## src/rtl/reg_files_mp.sv

```systemverilog
// reg_files_mp: multi-port register file with write-back bypass, busy scoreboard and post-reset clearing sweep
module reg_files_mp #(
  parameter int ADDR_WIDTH = 5,
  parameter int DATA_WIDTH = 32,
  parameter int NUM_READ   = 3,
  parameter int NUM_WRITE  = 2
) (
  input  logic                           clk,
  input  logic                           rst,
  input  logic [NUM_READ*ADDR_WIDTH-1:0] ra,
  output logic [NUM_READ*DATA_WIDTH-1:0] rd,
  output logic [NUM_READ-1:0]            rbusy,
  input  logic [NUM_WRITE-1:0]           we,
  input  logic [NUM_WRITE*ADDR_WIDTH-1:0] wa,
  input  logic [NUM_WRITE*DATA_WIDTH-1:0] wd,
  input  logic                           iss_valid,
  input  logic [ADDR_WIDTH-1:0]          iss_addr,
  output logic                           ready
);
  localparam int DEPTH = 2**ADDR_WIDTH;
  typedef enum logic {S_CLEAR, S_RUN} state_t;
  state_t r_state, w_next;
  logic [ADDR_WIDTH-1:0] r_cnt;
  logic [DATA_WIDTH-1:0] r_rf [DEPTH];
  logic [DEPTH-1:0]      r_busy;
  logic                  w_run;
  // state register: reset always restarts the sweep
  always_ff @(posedge clk) begin
    if (rst) r_state <= S_CLEAR;
    else     r_state <= w_next;
  end
  // leave CLEAR once the last register has been zeroed
  always_comb begin
    w_next = (r_state == S_CLEAR && &r_cnt) ? S_RUN : r_state;
  end
  // outputs decoded from state
  always_comb begin
    w_run = (r_state == S_RUN);
    ready = w_run;
  end
  // sweep counter, advances only while clearing with rst low
  always_ff @(posedge clk) begin
    if (rst)                     r_cnt <= '0;
    else if (r_state == S_CLEAR) r_cnt <= r_cnt + 1'b1;
  end
  // array and scoreboard update; later assignments win, so higher write ports and issues take priority
  always_ff @(posedge clk) begin
    if (!rst && r_state == S_CLEAR) begin
      r_rf[r_cnt]   <= '0;
      r_busy[r_cnt] <= 1'b0;
    end else if (!rst && w_run) begin
      for (int j = 0; j < NUM_WRITE; j++)
        if (we[j] && wa[j*ADDR_WIDTH +: ADDR_WIDTH] != '0) begin
          r_rf[wa[j*ADDR_WIDTH +: ADDR_WIDTH]]   <= wd[j*DATA_WIDTH +: DATA_WIDTH];
          r_busy[wa[j*ADDR_WIDTH +: ADDR_WIDTH]] <= 1'b0;
        end
      if (iss_valid && iss_addr != '0) r_busy[iss_addr] <= 1'b1;
    end
  end
  for (genvar k = 0; k < NUM_READ; k++) begin : g_rd
    logic [ADDR_WIDTH-1:0] w_ra;
    logic [DATA_WIDTH-1:0] w_rd;
    logic                  w_busy;
    assign w_ra = ra[k*ADDR_WIDTH +: ADDR_WIDTH];
    // asynchronous read with bypass from the highest matching write port, which also hides the busy bit
    always_comb begin
      w_rd   = r_rf[w_ra];
      w_busy = r_busy[w_ra];
      for (int j = 0; j < NUM_WRITE; j++)
        if (we[j] && wa[j*ADDR_WIDTH +: ADDR_WIDTH] == w_ra) begin
          w_rd   = wd[j*DATA_WIDTH +: DATA_WIDTH];
          w_busy = 1'b0;
        end
      if (!w_run || w_ra == '0) begin
        w_rd   = '0;
        w_busy = 1'b0;
      end
    end
    assign rd[k*DATA_WIDTH +: DATA_WIDTH] = w_rd;
    assign rbusy[k] = w_busy;
  end
endmodule

```

## config.mk

```make
export PLATFORM = ihp-sg13g2
export DESIGN_NAME = reg_files_mp
export DESIGN_NICKNAME = d
export VERILOG_FILES = /design/src/rtl/reg_files_mp.sv
export SDC_FILE = /design/constraint.sdc
export NUM_CORES = 2
export LEC_CHECK = 0
export CAP_MARGIN = 15
export CORE_UTILIZATION = 25
export DETAILED_ROUTE_END_ITERATION = 10
export DONT_BUFFER_PORTS = 1
export GPL_TIMING_DRIVEN = 1
export HOLD_SLACK_MARGIN = 0.12
export PLACE_DENSITY = 0.46
export SYNTH_ARGS = -nofsm -noshare
export SYNTH_HDL_FRONTEND = slang
export SYNTH_SLANG_ARGS = --single-unit
```

## constraint.sdc

```tcl
create_clock -name clk -period 2.8 [get_ports clk]
set_input_delay 0.84 -clock clk [delete_from_list [all_inputs] [get_ports clk]]
set_output_delay 0.84 -clock clk [all_outputs]
set_load 0.03 [all_outputs]
```

==> out/qor.yml <==
outcome:
  run_status: "finished, violations left"
  violations: "fanout limit, setup timing"
worst_setup_path:
  timing.critical_path.to_type: "output port"
  crit_path_launch_type: "primary input"
  worstSetupPathType: "primary input to output port"
  worstReg2RegStart: "ready$_SDFFE_PP0P_"
  critPathArrivalTime_ns: 2.91
  critPathRequiredTime_ns: 1.96
  worstPathMaxFanout: 10
  worst_setup_path_startpoint: "ra[10]"
logic_synthesis:
  seq_total_area_yosys_pct: 36.1
  synth_area_leader_cell: "dfrbpq_1"
  synth.top_cell.area_share_pct: 36.1
  ys_types: 40
  main_combinational_cell_family_by_area_after_synthesis: "multiplexers"
  synthMuxAreaShare_pct: 22.2
  yosys-top-cells-count: "buf_1, o21ai_1, a22oi_1"
  syn_area_per_cell_sq_um: 16.8
  ys_dominant_reg_cell: "dfrbpq_1"
  synthesis.instances: 8607
  netlist_area_sq_um: 144000
  synth.top_cells.by_area: "dfrbpq_1, mux4_1, a22oi_1, buf_1, o21ai_1"
  synthSimpleGateAreaFrac_pct: 9.22
  yosysMostFrequentCell: "buf_1"
  synthesized_area_fraction_occupied_by_ao_oa_aoi_and_oai_cells_pct: 17.4
  synth-xor-area-share_pct: 0.342
  synth_seq_cells: 1062
  yosysWarnings: 1
floorplan:
  core_sq_um: 574000
  design.portCount: 199
  initial_utilization_pct: 25.1
  floorplan.tapcells: 0
  std_cell_rows: 200
  die_height_microns: 795
  die-area_sq_um: 631000
  die_w_microns: 795
timing:
  finalWorstPathRequiredPeriod_ns: 3.75
  period_share_pct: 134
  setup_ws_ns: -0.948
  drv_fanout: 6
  finalHoldViolCount: 0
  fin_skew_ns: 0.0349
  max_freq_mhz: 267
  setup-violations-final: 99
  max_slew_margin_pct: 76.0
  holdWs_ns: 0.300
  final.setup.tns_ns: -70.88
  least_margin_pin_slew_ns: 0.602
  grt_setup_unrepaired: "yes"
  final-max-slew-violation-count: 0
global_route:
  antenna_found_initial: 27
  track_usage_pct: 12.4
  wire_length_of_the_first_global_routing_pass_mm: 819
  grt_max_degree: 214
  first_global_vias: 71106
  grt-ovfl-total: 0
flow_run:
  max_cap_violations: 0
finish:
  fill_cells: 37630
  finalInstanceArea_sq_um: 169000
  layout-drive-gt1-share_pct: 17.3
  design.final.nets: 9517
  area_overhead_of_the_layout_relative_to_synthesis_pct: 17.1
cts:
  htreeDepth: 5
  cts_tree: "done"
  clk_pin_slew_ns: 0.03
  cts-root-buf: "buf_16"
  worst_skew_pair.late_latency_ns: 0.44
  clk_path_buf_depth: 4
  cts_num_sinks: 1062
  cts_buf_count: 174
place:
  dpl.hpwl_mm: 479
  dpl_worst_slack_ns: -2.47
  dpl_cell_area_sq_um: 154000
  port-buffer-count: 0
  finalWeightedCongestion: 0.544
power:
  p_sw_share_pct: 18.6
  power_leakage_nw: 26500
  power.switching_w: 0.00735
  max-vdd-ir-drop_uv: 10700
  sum_of_internal_switching_and_leakage_power_w: 0.0396
  power_frac_clock_pct: 39.2
  internal_power_w: 0.0322
  sequentialPowerShare_pct: 52.1
  pwr_density_cell_nw_per_um2: 234
  power.share.combinational_pct: 8.7
detailed_routing:
  drt.antenna.violating_nets: 0
  totalWireLength_mm: 643
  drt_first_pass_iters: 5
  detail_route.iter0.violations: 9646
  route.vias.total: 76878
  detail_route.drc_violations: 0
  wl_per_cell_microns: 68.1
  detail_route.vias_per_cell: 8.15
worst_hold_path:
  worst_hold_startpoint: "r_rf[0][17]$_DFFE_PP_"
  hold_path_class: "flip-flop to flip-flop"
metrics by stage:
stage                     std cells  util (%)
after global placement         9104      26.8
final                          9436      29.4
after CTS                      9392      29.0
after detailed placement       9135      26.9
after floorplan                9668         -
after global routing           9432      29.4
layout by cell type (no fill, tap or decap), types with 27 or more instances in the layout:
cell type | Yosys | layout
a21o_1 | 115 | 115
a21oi_1 | 84 | 60
a221oi_1 | 97 | 97
a22oi_1 | 1064 | 1064
and2_1 | 149 | 135
buf_1 | 1428 | 491
buf_16 | 10 | 314
buf_2 | 434 | 405
buf_4 | 258 | 311
buf_8 | 81 | 453
dfrbpq_1 | 1062 | 1062
inv_1 | 157 | 157
mux2_1 | 478 | 478
mux4_1 | 613 | 613
nand2_1 | 800 | 778
nand3_1 | 253 | 253
nand4_1 | 121 | 121
nor2_1 | 112 | 93
nor3_2 | 3 | 27
o21ai_1 | 1086 | 1086
tiehi | 1 | 1062
final timing paths:
kind | slack [ns] | cells past startpoint | endpoint
worst min register to register | 0.30 | 1 | r_rf[0][17]$_DFFE_PP_
worst max register to register | 0.31 | 12 | r_rf[19][18]$_DFFE_PP_
worst min-delay path | 0.30 | 1 | r_rf[0][17]$_DFFE_PP_
worst max-delay path | -0.95 | 10 | rd[70]
worst max-delay path, cell delays in order:
cell     delay [ns]
buf_8          0.06
buf_2          0.19
buf_1          0.17
buf_1          0.42
mux4_1         0.38
a22oi_1        0.12
nand4_1        0.21
nand3_1        0.10
o21ai_1        0.23
buf_4          0.17
routing by layer:
metal | track usage (%) | share of wire (%) | wire, microns | vias to the layer above
Metal1 | - | - | - | 32661
Metal2 | 27.0 | 42 | 271000 | 38140
Metal3 | 21.0 | 46 | 297000 | 5747
Metal4 | 2.06 | 11 | 68900 | 330
Metal5 | 0.302 | 1.0 | 6480 | -
state kept, by name (all words and copies together) (netlist names):
signal / flops
r_busy: 32
r_cnt: 5
r_rf: 1024
ready: 1
kinds of logic after synthesis:
logic type,after synthesis
flip-flops,1062
buffers and inverters,2371
other,1
XOR/XNOR,34
multiplexers,1091
AND/OR/NAND/NOR,1601
AO/OA/AOI/OAI,2447
power groups by stage:
stage	Combinational (W)	Sequential, W	Clock (W)
after global placement	0.00307	0.0208	0
after global routing	0.00362	0.0206	0.0159
final	0.00344	0.0206	0.0155
after floorplan	0.00244	0.0207	0
after CTS	0.00329	0.0206	0.0153
after detailed placement	0.00309	0.0208	0
layout make-up:
type                    instances  area [sq um]  share of cell area (%)
repair buffers               1785         28100                    16.6
inverters                     160           876                   0.519
tie cells                    1062          7710                    4.56
diodes                          4          21.8                  0.0129
clock buffers                 189          8570                    5.08
multi-input cells            5173         71600                    42.4
clock inverters                 1          7.26                 0.00430
flip-flops and latches       1062         52000                    30.8
repair_timing:
item / in CTS / in global routing
pin swaps: 215 / 154
endpoints found under the setup margin: 99 / 108
hold buffers: 0 / 0
resized for setup: 459 / 260
setup buffers: 108 / 72
cloned: 0 / 4
Power figures use the tool's default switching activity.
